## src/rtl/int_iq_slot_alloc_ctrl_pkg.sv

```systemverilog
// Shared integer issue-queue constants: slot geometry, flush FSM encoding and
// the slot set the free list holds after a re-initialise.
package int_iq_slot_alloc_ctrl_pkg;

   localparam int SLOTW      = 5;
   localparam int SLOTNUM    = 8;
   localparam int SETTLE_CYC = 2;

   typedef enum logic [1:0] {
      ST_RUN    = 2'd0,
      ST_CLEAN  = 2'd1,
      ST_SETTLE = 2'd2
   } iq_state_e;

   localparam logic [SLOTW-1:0] FL_RST_SLOT [SLOTNUM] = '{
      5'd2, 5'd6, 5'd10, 5'd14, 5'd18, 5'd22, 5'd26, 5'd30
   };

endpackage

```

## src/rtl/int_iq_slot_alloc_ctrl_rr_arb2.sv

```systemverilog
// Two-requester round-robin arbiter; grant is combinational, pointer updates on the edge.
// Priority flips to the other requester after every grant; en=0 suppresses grant and update.
module rr_arb2 (
   input  logic       clk,
   input  logic       rst,
   input  logic       en,
   input  logic [1:0] req,
   output logic [1:0] gnt
);

   logic ptr_q, ptr_d;

   always_comb begin
      gnt = 2'b00;
      if (en) begin
         if (req == 2'b11) gnt = ptr_q ? 2'b10 : 2'b01;
         else              gnt = req;
      end
      ptr_d = ptr_q;
      if (gnt[0])      ptr_d = 1'b1;
      else if (gnt[1]) ptr_d = 1'b0;
   end

   always_ff @(posedge clk or posedge rst) begin
      if (rst) ptr_q <= 1'b0;
      else     ptr_q <= ptr_d;
   end

endmodule

```

## src/rtl/int_iq_slot_alloc_ctrl.sv

```systemverilog
// Int IQ slot allocation: zero-latency grant from the free-list head, releases held one deep per
// port and merged onto one push. Releases are refused while a port's buffer stays full or outside RUN.
module int_iq_slot_alloc_ctrl
   import int_iq_slot_alloc_ctrl_pkg::*;
(
   input  logic             Clk,
   input  logic             Rest,
   input  logic             DispReq,
   output logic             DispGnt,
   output logic [SLOTW-1:0] DispSlot,
   input  logic [1:0]       RelValid,
   input  logic [SLOTW-1:0] RelSlot0,
   input  logic [SLOTW-1:0] RelSlot1,
   output logic [1:0]       RelReady,
   input  logic             FlushReq,
   output logic             FlRable,
   output logic             FlWable,
   output logic [SLOTW-1:0] FlDin,
   output logic             FlClean,
   input  logic [SLOTW-1:0] FlPreOut,
   input  logic             FlEmpty,
   output logic [3:0]       AllocCnt,
   output logic             RelErr
);

   localparam int             STW         = $clog2(SETTLE_CYC + 1);
   localparam logic [STW-1:0] SETTLE_LAST = STW'(SETTLE_CYC - 1);

   iq_state_e        state_q;
   logic [STW-1:0]   settle_cnt_q;
   logic             fl_clean_q;
   logic [1:0]       buf_vld_q, buf_vld_d;
   logic [SLOTW-1:0] buf_dat_q [2];
   logic [SLOTW-1:0] buf_dat_d [2];
   logic [3:0]       alloc_cnt_q, alloc_cnt_d;
   logic             rel_err_q, rel_err_d;
   logic             run, disp_gnt, push_ok, fl_push, rel_drop;
   logic [1:0]       arb_gnt, rel_rdy;
   logic [SLOTW-1:0] rel_slot [2];
   logic [SLOTW-1:0] win_slot;

   assign rel_slot[0] = RelSlot0;
   assign rel_slot[1] = RelSlot1;

   rr_arb2 u_arb (
      .clk (Clk),
      .rst (Rest),
      .en  (~FlushReq),
      .req (buf_vld_q),
      .gnt (arb_gnt)
   );

   always_comb begin
      run      = (state_q == ST_RUN);
      disp_gnt = DispReq & run & ~FlEmpty & ~FlushReq & ~Rest;
      win_slot = arb_gnt[1] ? buf_dat_q[1] : buf_dat_q[0];
      // A push needs an outstanding slot to return, counting this cycle's grant.
      push_ok  = (alloc_cnt_q != 4'd0) | disp_gnt;
      fl_push  = (|arb_gnt) & push_ok;
      rel_drop = (|arb_gnt) & ~push_ok;

      for (int i = 0; i < 2; i++)
         rel_rdy[i] = run & ~FlushReq & ~Rest & (~buf_vld_q[i] | arb_gnt[i]);

      buf_vld_d = buf_vld_q;
      buf_dat_d = buf_dat_q;
      for (int i = 0; i < 2; i++) begin
         if (FlushReq) begin
            buf_vld_d[i] = 1'b0;
         end else if (RelValid[i] & rel_rdy[i]) begin
            buf_vld_d[i] = 1'b1;
            buf_dat_d[i] = rel_slot[i];
         end else if (arb_gnt[i]) begin
            buf_vld_d[i] = 1'b0;
         end
      end

      alloc_cnt_d = alloc_cnt_q;
      if (FlushReq)                alloc_cnt_d = 4'd0;
      else if (disp_gnt & ~fl_push) alloc_cnt_d = alloc_cnt_q + 4'd1;
      else if (~disp_gnt & fl_push) alloc_cnt_d = alloc_cnt_q - 4'd1;

      rel_err_d = rel_err_q | rel_drop;
   end

   always_ff @(posedge Clk or posedge Rest) begin
      if (Rest) begin
         buf_vld_q    <= 2'b00;
         buf_dat_q[0] <= '0;
         buf_dat_q[1] <= '0;
         alloc_cnt_q  <= 4'd0;
         rel_err_q    <= 1'b0;
      end else begin
         buf_vld_q   <= buf_vld_d;
         buf_dat_q   <= buf_dat_d;
         alloc_cnt_q <= alloc_cnt_d;
         rel_err_q   <= rel_err_d;
      end
   end

   // A flush in any state (re)starts the clean; FlClean is high for exactly the CLEAN cycles.
   always_ff @(posedge Clk or posedge Rest) begin
      if (Rest) begin
         state_q      <= ST_RUN;
         settle_cnt_q <= '0;
         fl_clean_q   <= 1'b0;
      end else begin
         fl_clean_q <= 1'b0;
         if (FlushReq) begin
            state_q      <= ST_CLEAN;
            settle_cnt_q <= '0;
            fl_clean_q   <= 1'b1;
         end else begin
            case (state_q)
               ST_CLEAN: begin
                  state_q      <= ST_SETTLE;
                  settle_cnt_q <= '0;
               end
               ST_SETTLE: begin
                  if (settle_cnt_q == SETTLE_LAST) state_q <= ST_RUN;
                  else                             settle_cnt_q <= settle_cnt_q + 1'b1;
               end
               ST_RUN:  ;
               default: state_q <= ST_RUN;
            endcase
         end
      end
   end

   assign DispGnt  = disp_gnt;
   assign DispSlot = FlPreOut;
   assign FlRable  = disp_gnt;
   assign FlWable  = fl_push;
   assign FlDin    = win_slot;
   assign FlClean  = fl_clean_q;
   assign RelReady = rel_rdy;
   assign AllocCnt = alloc_cnt_q;
   assign RelErr   = rel_err_q;

endmodule

```

## config.mk

```make
export PLATFORM = ihp-sg13g2
export DESIGN_NAME = int_iq_slot_alloc_ctrl
export DESIGN_NICKNAME = d
export VERILOG_FILES = /design/src/rtl/int_iq_slot_alloc_ctrl_pkg.sv /design/src/rtl/int_iq_slot_alloc_ctrl_rr_arb2.sv /design/src/rtl/int_iq_slot_alloc_ctrl.sv
export SDC_FILE = /design/constraint.sdc
export NUM_CORES = 1
export LEC_CHECK = 0
export BUFFER_PORTS_ARGS = -buffer_cell sg13g2_buf_2
export CORE_MARGIN = 25
export CORE_UTILIZATION = 51
export CTS_BUF_LIST = sg13g2_buf_16
export DETAILED_ROUTE_END_ITERATION = 6
export GPL_TIMING_DRIVEN = 0
export PLACE_DENSITY = 0.81
export SLEW_MARGIN = 20
export SYNTH_ARGS = -nofsm -noshare
export SYNTH_HDL_FRONTEND = slang
export SYNTH_HIERARCHICAL = 1
export SYNTH_SLANG_ARGS = --single-unit
```

## constraint.sdc

```tcl
create_clock -name Clk -period 1.3 [get_ports Clk]
set_input_delay 0.13 -clock Clk [delete_from_list [all_inputs] [get_ports Clk]]
set_output_delay 0.13 -clock Clk [all_outputs]
set_load 0.02 [all_outputs]
```

# Yosys cells after proc, flatten, opt, wreduce, memory -nomap -nowiden
# Index checks and enable logic that the tools add are counted.
[word_totals]
regBits = 23
in_bits = 22
[op_classes]
n_addsub = 3
eq_ne = 7
n_mux = 21
bitwise = 26
n_reduce_logical = 12
[op_table]
columns = ["op", "count"]
rows = [
  ["1-bit bitwise AND", 14],
  ["2-bit 2-to-1 mux", 7],
  ["4-bit 2-to-1 mux", 3],
  ["3-bit nonzero test", 4],
  ["1-bit 2-to-1 mux", 8],
  ["1-bit NOT", 8],
  ["2-bit AND reduction", 4],
  ["3-bit inequality test, second input constant", 2],
  ["2-bit one-hot mux with 3 select lines", 1],
  ["5-bit 2-to-1 mux", 1],
  ["4-bit by 1-bit adder with 4-bit output, second input constant", 1],
  ["2-bit by 1-bit equality test with 1-bit output, second input constant", 2],
  ["2-bit equality test, second input constant", 2],
  ["1-bit OR", 4],
  ["2-bit one-hot mux with 2 select lines", 1],
  ["4-bit nonzero test", 1],
  ["4-bit by 1-bit subtractor with 4-bit output, second input constant", 1],
  ["2-bit by 1-bit adder with 2-bit output, second input constant", 1],
  ["2-bit logical NOT", 1],
  ["2-bit inequality test, second input constant", 1],
  ["2-bit nonzero test", 1],
  ["2-bit OR reduction", 1],
]

# Depth between registers and ports, before layout
# Gate-level depths: netlist of run 1.
[logic_depth]
ltp_word = 11
ltp_mapped = 9
ltp_nobuf = 8

# Modules after synthesis
# Netlist of run 1, hierarchy kept.
[modules_own_cells]
columns = ["module", "n_inst", "cells_each", "area_each_um2", "seq_area_each_um2"]
rows = [
  ["int_iq_slot_alloc_ctrl", 1, 108, 2044.8, 1077.8],
  ["rr_arb2", 1, 10, 123.4, 49.0],
]

# Least setup slack after synthesis of run 1
# OpenSTA, ideal clock, no wires.
[synth_timing]
path_kind = "input to register"
from = "input port FlushReq"
to = "register buf_dat_q[0] (netlist bit)"
t_arrival_ns = 1.085
path_slack_ns = 0.097
stages = 8
cell_sequence = "inv_1 -> and2_1 -> and2_1 -> buf_2 -> nand2b_1 -> and2_1 -> nand2_1 -> mux2_1"
[synth_via]
elab_cells_between_ends = 8
classes_between = "1 x mux; 6 x bitwise; 1 x reduce/logical"
[synth_lines]
columns = ["element", "line_no", "text"]
rows = [
  ["from (decl)", "int_iq_slot_alloc_ctrl.sv:15", "input logic FlushReq,"],
  ["2-bit 2-to-1 mux", "int_iq_slot_alloc_ctrl_rr_arb2.sv:15", "if (en) begin"],
  ["via arb_gnt[1]", "int_iq_slot_alloc_ctrl.sv:38", "logic [1:0] arb_gnt, rel_rdy;"],
  ["1-bit OR", "int_iq_slot_alloc_ctrl.sv:63", "rel_rdy[i] = run & ~FlushReq & ~Rest & (~buf_vld_q[i] | arb_gnt[i]);"],
  ["1-bit bitwise AND", "int_iq_slot_alloc_ctrl.sv:63", ""],
  ["via RelReady[1]", "int_iq_slot_alloc_ctrl.sv:14", "output logic [1:0] RelReady,"],
  ["1-bit bitwise AND", "int_iq_slot_alloc_ctrl.sv:70", "end else if (RelValid[i] & rel_rdy[i]) begin"],
  ["2-bit AND reduction (no line)", "n/a", ""],
  ["to (signal assigned)", "int_iq_slot_alloc_ctrl.sv:95", "buf_dat_q <= buf_dat_d;"],
  ["to (decl)", "int_iq_slot_alloc_ctrl.sv:33", "logic [SLOTW-1:0] buf_dat_q [2];"],
]
# The timed path passes the listed nets, and every way through them passes these cells.
# A chain may end at the register's enable or synchronous reset.

# Worst setup path after layout of run 1
[layout_timing]
from = "input port FlushReq"
to = "register alloc_cnt_q[3] (netlist: AllocCnt[3])"
[layout_via]
elab_cells_between_ends = 14
classes_between = "3 x mux; 9 x bitwise; 2 x reduce/logical"
[layout_lines]
columns = ["element", "line_no", "text"]
rows = [
  ["2-bit 2-to-1 mux (*)", "int_iq_slot_alloc_ctrl_rr_arb2.sv:15", ""],
  ["via arb_gnt[1]", "int_iq_slot_alloc_ctrl.sv:38", ""],
  ["2-bit OR reduction (*)", "int_iq_slot_alloc_ctrl.sv:59", "fl_push = (|arb_gnt) & push_ok;"],
  ["1-bit bitwise AND (*)", "int_iq_slot_alloc_ctrl.sv:59", ""],
  ["1-bit NOT", "int_iq_slot_alloc_ctrl.sv:80", "else if (disp_gnt & ~fl_push) alloc_cnt_d = alloc_cnt_q + 4'd1;"],
  ["1-bit bitwise AND", "int_iq_slot_alloc_ctrl.sv:80", ""],
  ["4-bit 2-to-1 mux", "int_iq_slot_alloc_ctrl.sv:80", ""],
  ["4-bit 2-to-1 mux", "int_iq_slot_alloc_ctrl.sv:79", "if (FlushReq) alloc_cnt_d = 4'd0;"],
  ["to (signal assigned)", "int_iq_slot_alloc_ctrl.sv:96", "alloc_cnt_q <= alloc_cnt_d;"],
  ["to (decl)", "int_iq_slot_alloc_ctrl.sv:35", "logic [3:0] alloc_cnt_q, alloc_cnt_d;"],
]
# The timed path passes the listed nets; every way through them passes the cells marked *.

==> results.yml, run 1 <==
floorplan:
  chipHeight_um: 115.2
  placementRows: 16
  die_width_um: 115.2
  core_region_area_um2: 3890
  design.die.area_um2: 13270
  initial_utilization_pct: 55.74
  n_tap_cell: 0
  pin_count: 43
placement:
  buffer_ports.inserted: 37
  dp.cells: 161
  detailedPlacementHpwl_um: 3749
  globalplace.congestion: 0.4849
cells_and_area:
  n_fill_cell: 168
  regArea_um2: 1132
  area_delta_synth_final_pct: 33.72
  antenna_cells: 0
  num-nets-final: 201
  drive_above_1_share_pct: 31.46
  finish.cell_count_without_fillers: 178
  multi_input_logic_area_um2: 938.0
setup_path:
  critical_path_arrival_ps: 1250
  crit_slowest_cell: "sg13g2_nand3_1"
  rr_worst_depth: 8
  critical_setup_path_class: "in -> reg"
  reg2reg_setup_slack_ps: 50
  slowest_delay_ps: 190
  timing.rr.start: "buf_vld_q[1]"
  timing.critical_path.required_ps: 1300
  worstPathCellList: "buf_2 -> inv_2 -> and2_1 -> and2_1 -> buf_8 -> nor2_2 -> nand3_1 -> mux2_1 -> or4_1 -> o21ai_1"
  regToRegEndpoint: "AllocCnt[3]"
  crit_path_max_fanout: 7
  cp_top_family: "simple AND/OR/NAND/NOR gates"
  critPathMostFrequentCell: "sg13g2_and2_1"
  worstSetupEndpointType: "register"
  start_kind: "input pin"
  total_buffers_and_inverters_traversed_by_the_critical_path: 3
grt:
  globalRoute.totalOverflow: 0
  global_route_wire_length_before_repair_um: 7531
  first_global_vias: 1060
  grtUsageTotal_pct: 5.142
  antenna_found_initial: 0
  largest_net_degree_at_the_start_of_global_routing: 9
clock_tree:
  cts_hold_buf: 0
  cts-root-to-sink-buffers: 2
  cts_inserted_buffers: 5
  clock_tree.root_cell: "sg13g2_buf_16"
  cts_tree: "built"
  cts_htree_levels: 2
  insertion_delay_ps: 130
  numClockSinks: 23
  clkTransAtPathRegs_ps: 20
power_and_ir_drop:
  total_power_mw: 2.463
  clock_power_share_pct: 31.5
  comb_power_share_pct: 17.8
  sw_frac_of_total_pct: 20.81
  standby_leakage_power_nw: 86.70
  vdd_drop_max_v: 0.005879
  cell_internal_pwr_mw: 1.950
  seq_power_share_pct: 50.7
  net_sw_power_uw: 512.6
  power_per_cell_area_nw_per_um2: 849.5
synth:
  area_share_of_the_largest_cell_type_after_synthesis_pct: 51.97
  postSynthNetCount: 140
  yosys-top-cells-area: "sg13g2_dfrbpq_1 52%, sg13g2_mux2_1 15%, sg13g2_a21oi_1 3.3%"
  cell_with_the_most_instances_after_synthesis: "sg13g2_dfrbpq_1"
  synthTopCellsByCount: "23 x sg13g2_dfrbpq_1, 18 x sg13g2_mux2_1, 9 x sg13g2_buf_1"
  synth.largest_area_cell: "sg13g2_dfrbpq_1"
  post_synth_num_cell_types: 25
  postSynth.topFlopCell: "sg13g2_dfrbpq_1"
  synth_area_per_cell_um2: 18.37
  yosys_warnings: 4
  syn_area_um2: 2168
  synth_seq_cells: 23
  gate_count_of_the_mapped_netlist: 118
  ys_seq_area_share_pct: 51.97
timing:
  max-slew-margin-rel_pct: 90.40
  slew_viol_final: 0
  drv_fanout: 0
  rsz_0062_raised_after_global_routing: "true"
  finalHoldViolations: 0
  finClkSkew_ps: 1.016
  final-setup-viol-count: 0
  layout_worst_path_cycle_share_pct: 95.86
  min_period_ps: 1246
  worstMarginPinSlew_ps: 240.6
  max_clock_freq_mhz: 802.5
detailed_routing:
  first_iter_violations: 86
  per_cell_routed_wire_length_um: 27.82
  routedLengthmetal2_um: 2955
  detailroute.via_count: 1038
  wl_metal4_um: 116
  metal3_length_um: 1880
  remaining_drc_errors: 0
  detail-route-antenna-nets: 0
  routed_wirelength_um: 4952
  via_per_inst: 5.831
  drt_pre_antenna_iters: 4
worst_hold_path:
  whs_endpoint: "FlClean"
  timing.hold.worst_path_depth: 1
  min-delay-start: "FlushReq"
  holdCritPathClass: "in -> reg"
job:
  maxCapViolations: 0
status:
  result_of_the_run: "finished, final reports clean"
==> sequential cells by signal, indices dropped and copies added, names as in the netlist <==
register / flops
state_q: 2
RelErr: 1
settle_cnt_q: 2
buf_dat_q: 10
AllocCnt: 4
u_arb/ptr_q: 1
FlClean: 1
buf_vld_q: 2
==> kinds of logic (layout without fill, tap and decap cells) <==
group                  count (synthesis)  after routing  share of synthesized area (%)
AO/OA/AOI/OAI                         18             18                          8.367
XOR/XNOR                               1              1                         0.6695
buffers and inverters                 18             78                          5.439
flip-flops                            23             23                          51.97
multiplexers                          18             18                          15.06
AND/OR/NAND/NOR                       40             40                          18.49
==> layout make-up <==
type / count / share of cell area, %
Inverter: 8 / 1.564
Timing Repair Buffer: 54 / 15.89
Clock buffer: 5 / 7.822
Multi-Input combinational cell: 77 / 32.35
Sequential cell: 23 / 39.05
Clock inverter: 1 / 0.1877
Buffer: 10 / 3.129
==> worst reg2reg max path, stage by stage, from the launching register on <==
cell	delay [ps]
sg13g2_dfrbpq_2	190
sg13g2_and2_1	80
sg13g2_and2_1	90
sg13g2_buf_8	80
sg13g2_nor2_2	100
sg13g2_nand3_1	190
sg13g2_mux2_1	190
sg13g2_or4_1	160
sg13g2_o21ai_1	40
==> power by group through the flow <==
stage / combinational (mW) / sequential, mW / clock [mW]
floorplan: 0.236 / 1.26 / 0
finish: 0.439 / 1.25 / 0.776
detailed placement: 0.422 / 1.25 / 0
global route: 0.483 / 1.27 / 0.811
CTS: 0.431 / 1.25 / 0.779
global placement: 0.395 / 1.24 / 0
==> layout by cell type, fill, tap and decap left out, types with 3 or more instances in the layout <==
| cell type | count |
|---|---|
| sg13g2_nand2b_1 | 5 |
| sg13g2_nand2_1 | 3 |
| sg13g2_o21ai_1 | 5 |
| sg13g2_buf_2 | 39 |
| sg13g2_dfrbpq_2 | 3 |
| sg13g2_nor2b_1 | 4 |
| sg13g2_buf_1 | 24 |
| sg13g2_dfrbpq_1 | 20 |
| sg13g2_nor2_1 | 4 |
| sg13g2_nor4_1 | 3 |
| sg13g2_mux2_1 | 18 |
| sg13g2_buf_16 | 5 |
| sg13g2_and2_1 | 5 |
| sg13g2_inv_1 | 8 |
| sg13g2_a21o_1 | 3 |
| sg13g2_a21oi_1 | 8 |
==> per-layer routing <==
layer   share of wire [%]  GRT usage (%)  vias up
Metal1                  -              -      547
Metal3                 38          7.489       27
Metal2                 60          13.82      464
Metal5                  0              0        -
Metal4                2.3              0        0
==> timing repair <==
action | in CTS | in global routing
setup buffers | 3 | 8
gates resized for setup | 2 | 8
pin swaps | 1 | 2
setup endpoints to repair | 7 | 9
==> worst max path at each step <==
| stage | depth (start not counted) | slack [ps] | start | to |
|---|---|---|---|---|
| after global placement | 10 | -140 | FlushReq | AllocCnt[2] |
| final | 10 | 50 | FlushReq | AllocCnt[3] |
| after CTS | 7 | 8 | buf_vld_q[0] | buf_dat_q[8] |
| after detailed placement | 10 | -200 | FlushReq | AllocCnt[2] |
| after global routing | 10 | -30 | FlushReq | AllocCnt[3] |
| after floorplan | 8 | 100 | FlushReq | buf_dat_q[0] |
==> stage by stage <==
step / util [%] / cell area (um^2) / hold slack (ps) / setup slack, ps / TNS [ps]
2_1_floorplan: - / 2168 / 162.2 / 96.82 / 0
3_3_place_gp: 64.37 / 2504 / 255.9 / -141.4 / -1040
3_5_place_dp: 65.49 / 2547 / 274.2 / -202.2 / -1562
4_1_cts: 72.20 / 2809 / 136.3 / 7.795 / 0
5_1_grt: 74.53 / 2899 / 138.9 / -29.27 / -48.27
6_report: 74.53 / 2899 / 147.8 / 53.88 / 0
Power figures use the tool's default switching activity.
==> run 2: changes to the inputs <==
--- a/config.mk
+++ b/config.mk
@@ -7,11 +7,11 @@
 export LEC_CHECK = 0
 export BUFFER_PORTS_ARGS = -buffer_cell sg13g2_buf_2
 export CORE_MARGIN = 25
-export CORE_UTILIZATION = 51
+export CORE_UTILIZATION = 55
 export CTS_BUF_LIST = sg13g2_buf_16
 export DETAILED_ROUTE_END_ITERATION = 6
 export GPL_TIMING_DRIVEN = 0
-export PLACE_DENSITY = 0.81
+export PLACE_DENSITY = 0.86
 export SLEW_MARGIN = 20
 export SYNTH_ARGS = -nofsm -noshare
 export SYNTH_HDL_FRONTEND = slang
==> constraint.sdc (replaced) <==
create_clock -name Clk -period 1.6 [get_ports Clk]
set_input_delay 0.16 -clock Clk [delete_from_list [all_inputs] [get_ports Clk]]
set_output_delay 0.16 -clock Clk [all_outputs]
set_load 0.02 [all_outputs]
==> results.yml, run 2 (synthesis gave the netlist of run 1 again) <==
cells_and_area:
  drive_above_1_share_pct: 28.14
  regArea_um2: 1127
  final_common_cell: "sg13g2_buf_2"
  num-nets-final: 190
  largest_reg_flops: 10
  n_fill_cell: 160
  antenna_cells: 0
  multi_input_logic_area_um2: 923.5
  largest_register: "buf_dat_q"
  area_delta_synth_final_pct: 28.20
  final_cell_mix: "38 x sg13g2_buf_2, 23 x sg13g2_dfrbpq_1, 18 x sg13g2_mux2_1, 15 x sg13g2_buf_1, 9 x sg13g2_inv_1"
timing:
  rsz_0062_raised_after_global_routing: "false"
  hold_ws_ps: 178.1
  drv_fanout: 0
  worstMarginPinSlew_ps: 242.1
  finalHoldViolations: 0
  max-slew-margin-rel_pct: 90.35
  slew_viol_final: 0
  final.setup.tns_ps: 0
  max_clock_freq_mhz: 712.6
  layout_worst_path_cycle_share_pct: 87.71
  finClkSkew_ps: 1.359
  min_period_ps: 1403
  final-setup-viol-count: 0
clock_tree:
  cts_repair_resized_insts: 0
  cts_inserted_buffers: 5
  cts.repair_timing.setup_buffer_count: 0
  cts_hold_buf: 0
  insertion_delay_ps: 130
  cts-root-to-sink-buffers: 2
  cts_tree: "built"
  clock_tree.root_cell: "sg13g2_buf_16"
  clkTransAtPathRegs_ps: 20
  numClockSinks: 23
  cts_htree_levels: 2
detailed_routing:
  first_iter_violations: 51
  via_per_inst: 6.066
  remaining_drc_errors: 0
  routed_wirelength_um: 4641
  detailroute.via_count: 1013
  detail-route-antenna-nets: 0
  drt_pre_antenna_iters: 4
  per_cell_routed_wire_length_um: 27.79
floorplan:
  design.die.area_um2: 12720
  pin_count: 43
  n_tap_cell: 0
  placementRows: 16
  die_width_um: 112.8
  core_region_area_um2: 3745
  chipHeight_um: 112.8
  initial_utilization_pct: 57.90
grt:
  global_route.peak_usage_layer: "Metal2"
  global_route_wire_length_before_repair_um: 7149
  grtUsageTotal_pct: 5.234
  largest_net_degree_at_the_start_of_global_routing: 9
  first_global_vias: 1046
  metal3_grt_util_pct: 7.363
  globalRoute.totalOverflow: 0
  global_route.usage.metal2_pct: 14.46
  globalRoutemetal4Util_pct: 0
  antenna_found_initial: 0
power_and_ir_drop:
  vdd_drop_max_v: 0.003653
  standby_leakage_power_nw: 83.44
  power_per_cell_area_nw_per_um2: 710.4
placement:
  detailedPlacementHpwl_um: 3677
  buffer_ports.inserted: 37
  globalplace.congestion: 0.5187
setup_path:
  start_kind: "input pin"
  rr_worst_depth: 8
  critical_setup_path_class: "in -> reg"
  timing.critical_path.required_ps: 1620
  worstSetupEndpointType: "register"
  critical_path_arrival_ps: 1420
  crit_path_max_fanout: 8
worst_hold_path:
  holdCritPathClass: "in -> reg"
  timing.hold.worst_path_depth: 1
job:
  maxCapViolations: 0
status:
  result_of_the_run: "finished, final reports clean"
[run 2: cell types whose count changed in the layout (fill, tap and decap cells not counted), sizes merged]
cell,before,now
buf,69,58
[run 2: area by class of cell]
| cell class | instances | area share (%) |
|---|---|---|
| clock buffers | 5 | 8.159 |
| flip-flops and latches | 23 | 40.54 |
| repair buffers | 43 | 13.64 |
| multi-input cells | 77 | 33.22 |
| clock inverters | 1 | 0.1958 |
| plain buffers | 10 | 2.676 |
| inverters | 8 | 1.567 |
[run 2: per-layer routing]
metal | wire length (um) | vias to the layer above
Metal1 | - | 520
Metal5 | 0 | -
Metal2 | 2766 | 468
Metal3 | 1770 | 25
Metal4 | 104 | 0
[run 2: worst paths after layout]
path / from / endpoint / slack, ps
setup reg to reg: u_arb/ptr_q / AllocCnt[2] / 240
hold reg to reg: settle_cnt_q[1] / settle_cnt_q[0] / 280
max in group asynchronous: Rest / AllocCnt[2] / 880
setup / recovery: FlushReq / AllocCnt[2] / 200
hold / removal: FlushReq / FlClean / 180
min in group asynchronous: Rest / u_arb/ptr_q / 270
[run 2: worst max-delay path, stage by stage]
cell             delay, ps
sg13g2_buf_2           100
sg13g2_inv_1           110
sg13g2_and2_1          110
sg13g2_and2_1           70
sg13g2_buf_2           130
sg13g2_nor2_2          120
sg13g2_a221oi_1         70
sg13g2_nor3_2          240
sg13g2_mux2_1          210
sg13g2_a21o_1          100
[run 2: where the power goes]
group | switching (mW) | internal, mW | total (mW)
sequential | 0.0658 | 0.946 | 1.01
clock | 0.169 | 0.456 | 0.625
combinational | 0.168 | 0.169 | 0.338
[run 2: metrics by stage]
step	power (mW)	instances	utilization (%)	cell area, um^2	worst slack (ps)
after CTS	1.987	167	74.22	2780	217.2
after floorplan	1.219	118	-	2168	366.8
after detailed placement	1.355	161	68.02	2547	81.46
after global routing	2.051	167	74.22	2780	100.3
final	1.975	167	74.22	2780	196.7
after global placement	1.333	155	66.86	2504	121.9
==> run 3: changes to the inputs <==
--- a/config.mk
+++ b/config.mk
@@ -7,11 +7,12 @@
 export LEC_CHECK = 0
 export BUFFER_PORTS_ARGS = -buffer_cell sg13g2_buf_2
 export CORE_MARGIN = 25
-export CORE_UTILIZATION = 55
-export CTS_BUF_LIST = sg13g2_buf_16
+export CORE_UTILIZATION = 56
+export CTS_BUF_LIST = sg13g2_buf_8
+export CTS_CLUSTER_DIAMETER = 30
 export DETAILED_ROUTE_END_ITERATION = 6
 export GPL_TIMING_DRIVEN = 0
-export PLACE_DENSITY = 0.86
+export PLACE_DENSITY = 0.88
 export SLEW_MARGIN = 20
 export SYNTH_ARGS = -nofsm -noshare
 export SYNTH_HDL_FRONTEND = slang
==> results.yml, run 3 (synthesis gave the netlist of run 1 again) <==
detailed_routing:
  detailroute.via_count: 994
  detail-route-antenna-nets: 0
  metal3_length_um: 1433
  routedLengthmetal2_um: 2968
  first_iter_violations: 111
  remaining_drc_errors: 0
  per_cell_routed_wire_length_um: 27.03
  drt_pre_antenna_iters: 4
  wl_metal4_um: 85
  via_per_inst: 5.988
  routed_wirelength_um: 4487
timing:
  min_period_ps: 1366
  drv_fanout: 0
  slew_viol_final: 0
  hold_ws_ps: 163.1
  max_clock_freq_mhz: 732.0
  max-slew-margin-rel_pct: 90.29
  worstMarginPinSlew_ps: 243.5
  rsz_0062_raised_after_global_routing: "false"
  finClkSkew_ps: 3.172
  final.setup.tns_ps: 0
  final-setup-viol-count: 0
  finalHoldViolations: 0
  layout_worst_path_cycle_share_pct: 85.38
floorplan:
  design.die.area_um2: 12590
  chipHeight_um: 112.2
  core_region_area_um2: 3716
  die_width_um: 112.2
  placementRows: 16
  n_tap_cell: 0
  initial_utilization_pct: 58.35
  pin_count: 43
cells_and_area:
  largest_reg_flops: 10
  largest_register: "buf_dat_q"
  num-nets-final: 189
  final_cell_mix: "38 x sg13g2_buf_2, 23 x sg13g2_dfrbpq_1, 18 x sg13g2_mux2_1, 14 x sg13g2_buf_1, 9 x sg13g2_inv_1"
  drive_above_1_share_pct: 28.31
  area_delta_synth_final_pct: 22.85
  final_core_utilization_pct: 71.68
  antenna_cells: 0
  final_common_cell: "sg13g2_buf_2"
grt:
  largest_net_degree_at_the_start_of_global_routing: 9
  first_global_vias: 995
  grtUsageTotal_pct: 5.122
  globalRoute.totalOverflow: 0
  antenna_found_initial: 0
  global_route_wire_length_before_repair_um: 6825
setup_path:
  rr_worst_depth: 8
  critical_setup_path_class: "in -> reg"
  start_kind: "input pin"
  timing.critical_path.required_ps: 1630
  reg2reg_setup_slack_ps: 270
  regToRegEndpoint: "AllocCnt[2]"
  crit_path_max_fanout: 8
  critical_path_arrival_ps: 1390
  worstSetupEndpointType: "register"
  timing.rr.start: "buf_vld_q[0]"
placement:
  buffer_ports.inserted: 37
  globalplace.congestion: 0.4915
  detailedPlacementHpwl_um: 3635
clock_tree:
  cts-root-to-sink-buffers: 2
  cts_htree_levels: 2
  cts_repair_resized_insts: 0
  cts_inserted_buffers: 5
  cts_tree: "built"
  insertion_delay_ps: 140
  cts_hold_buf: 0
  numClockSinks: 23
  clkTransAtPathRegs_ps: 30
  clock_tree.root_cell: "sg13g2_buf_8"
  cts.repair_timing.setup_buffer_count: 0
worst_hold_path:
  min-delay-start: "FlushReq"
  holdCritPathClass: "in -> reg"
  timing.hold.worst_path_depth: 1
  whs_endpoint: "FlClean"
job:
  maxCapViolations: 0
status:
  result_of_the_run: "finished, final reports clean"
power_and_ir_drop:
  vdd_drop_max_v: 0.004118
  total_power_mw: 1.718
  power_per_cell_area_nw_per_um2: 645.0
  standby_leakage_power_nw: 84.21
-- run 3: cell count changes in the layout (fill, tap and decap cells not counted), sizes merged --
cell | previous run | this run
buf | 58 | 57
-- run 3: cell type report --
| cell class | count | area [um^2] |
|---|---|---|
| Clock buffer | 5 | 117.9 |
| Fill cell | 167 | 1052 |
| Inverter | 8 | 43.55 |
| Sequential cell | 23 | 1127 |
| Timing Repair Buffer | 42 | 372.0 |
| Buffer | 10 | 74.39 |
| Multi-Input combinational cell | 77 | 923.5 |
| Clock inverter | 1 | 5.443 |
-- run 3: worst max-delay path, cell delays in order --
cell and delay [ps]:
sg13g2_buf_2 100, sg13g2_inv_1 110, sg13g2_and2_1 110, sg13g2_and2_1 70, sg13g2_buf_2 130, sg13g2_nor2_2 110, sg13g2_a221oi_1 60, sg13g2_nor3_2 230
sg13g2_mux2_1 210, sg13g2_a21o_1 100
-- run 3: per-layer routing --
metal   vias up  GRT usage [%]  share of wire [%]
Metal1      519              -                  -
Metal2      459          15.57                 66
Metal3       16          6.031                 32
Metal4        0         0.1145                1.9
Metal5        -              0                  0
-- run 3: stage by stage --
stage / worst slack, ps / cells / cell area, um^2
3_5_place_dp: 116.9 / 160 / 2540
2_1_floorplan: 366.8 / 118 / 2168
3_3_place_gp: 123.3 / 155 / 2504
5_1_grt: 110.6 / 166 / 2664
6_report: 234.0 / 166 / 2664
4_1_cts: 242.1 / 166 / 2664
-- run 3: worst max path at each step --
stage	slack, ps	start	endpoint
after floorplan	370	FlushReq	buf_dat_q[0]
after global placement	120	FlushReq	AllocCnt[2]
after detailed placement	120	FlushReq	AllocCnt[2]
after CTS	240	FlushReq	AllocCnt[2]
after global routing	110	FlushReq	AllocCnt[2]
final	230	FlushReq	AllocCnt[2]
-- run 3: power by group --
part	switching [mW]	total (mW)	internal [mW]
combinational	0.166	0.335	0.169
sequential	0.0643	1.01	0.945
clock	0.142	0.374	0.232
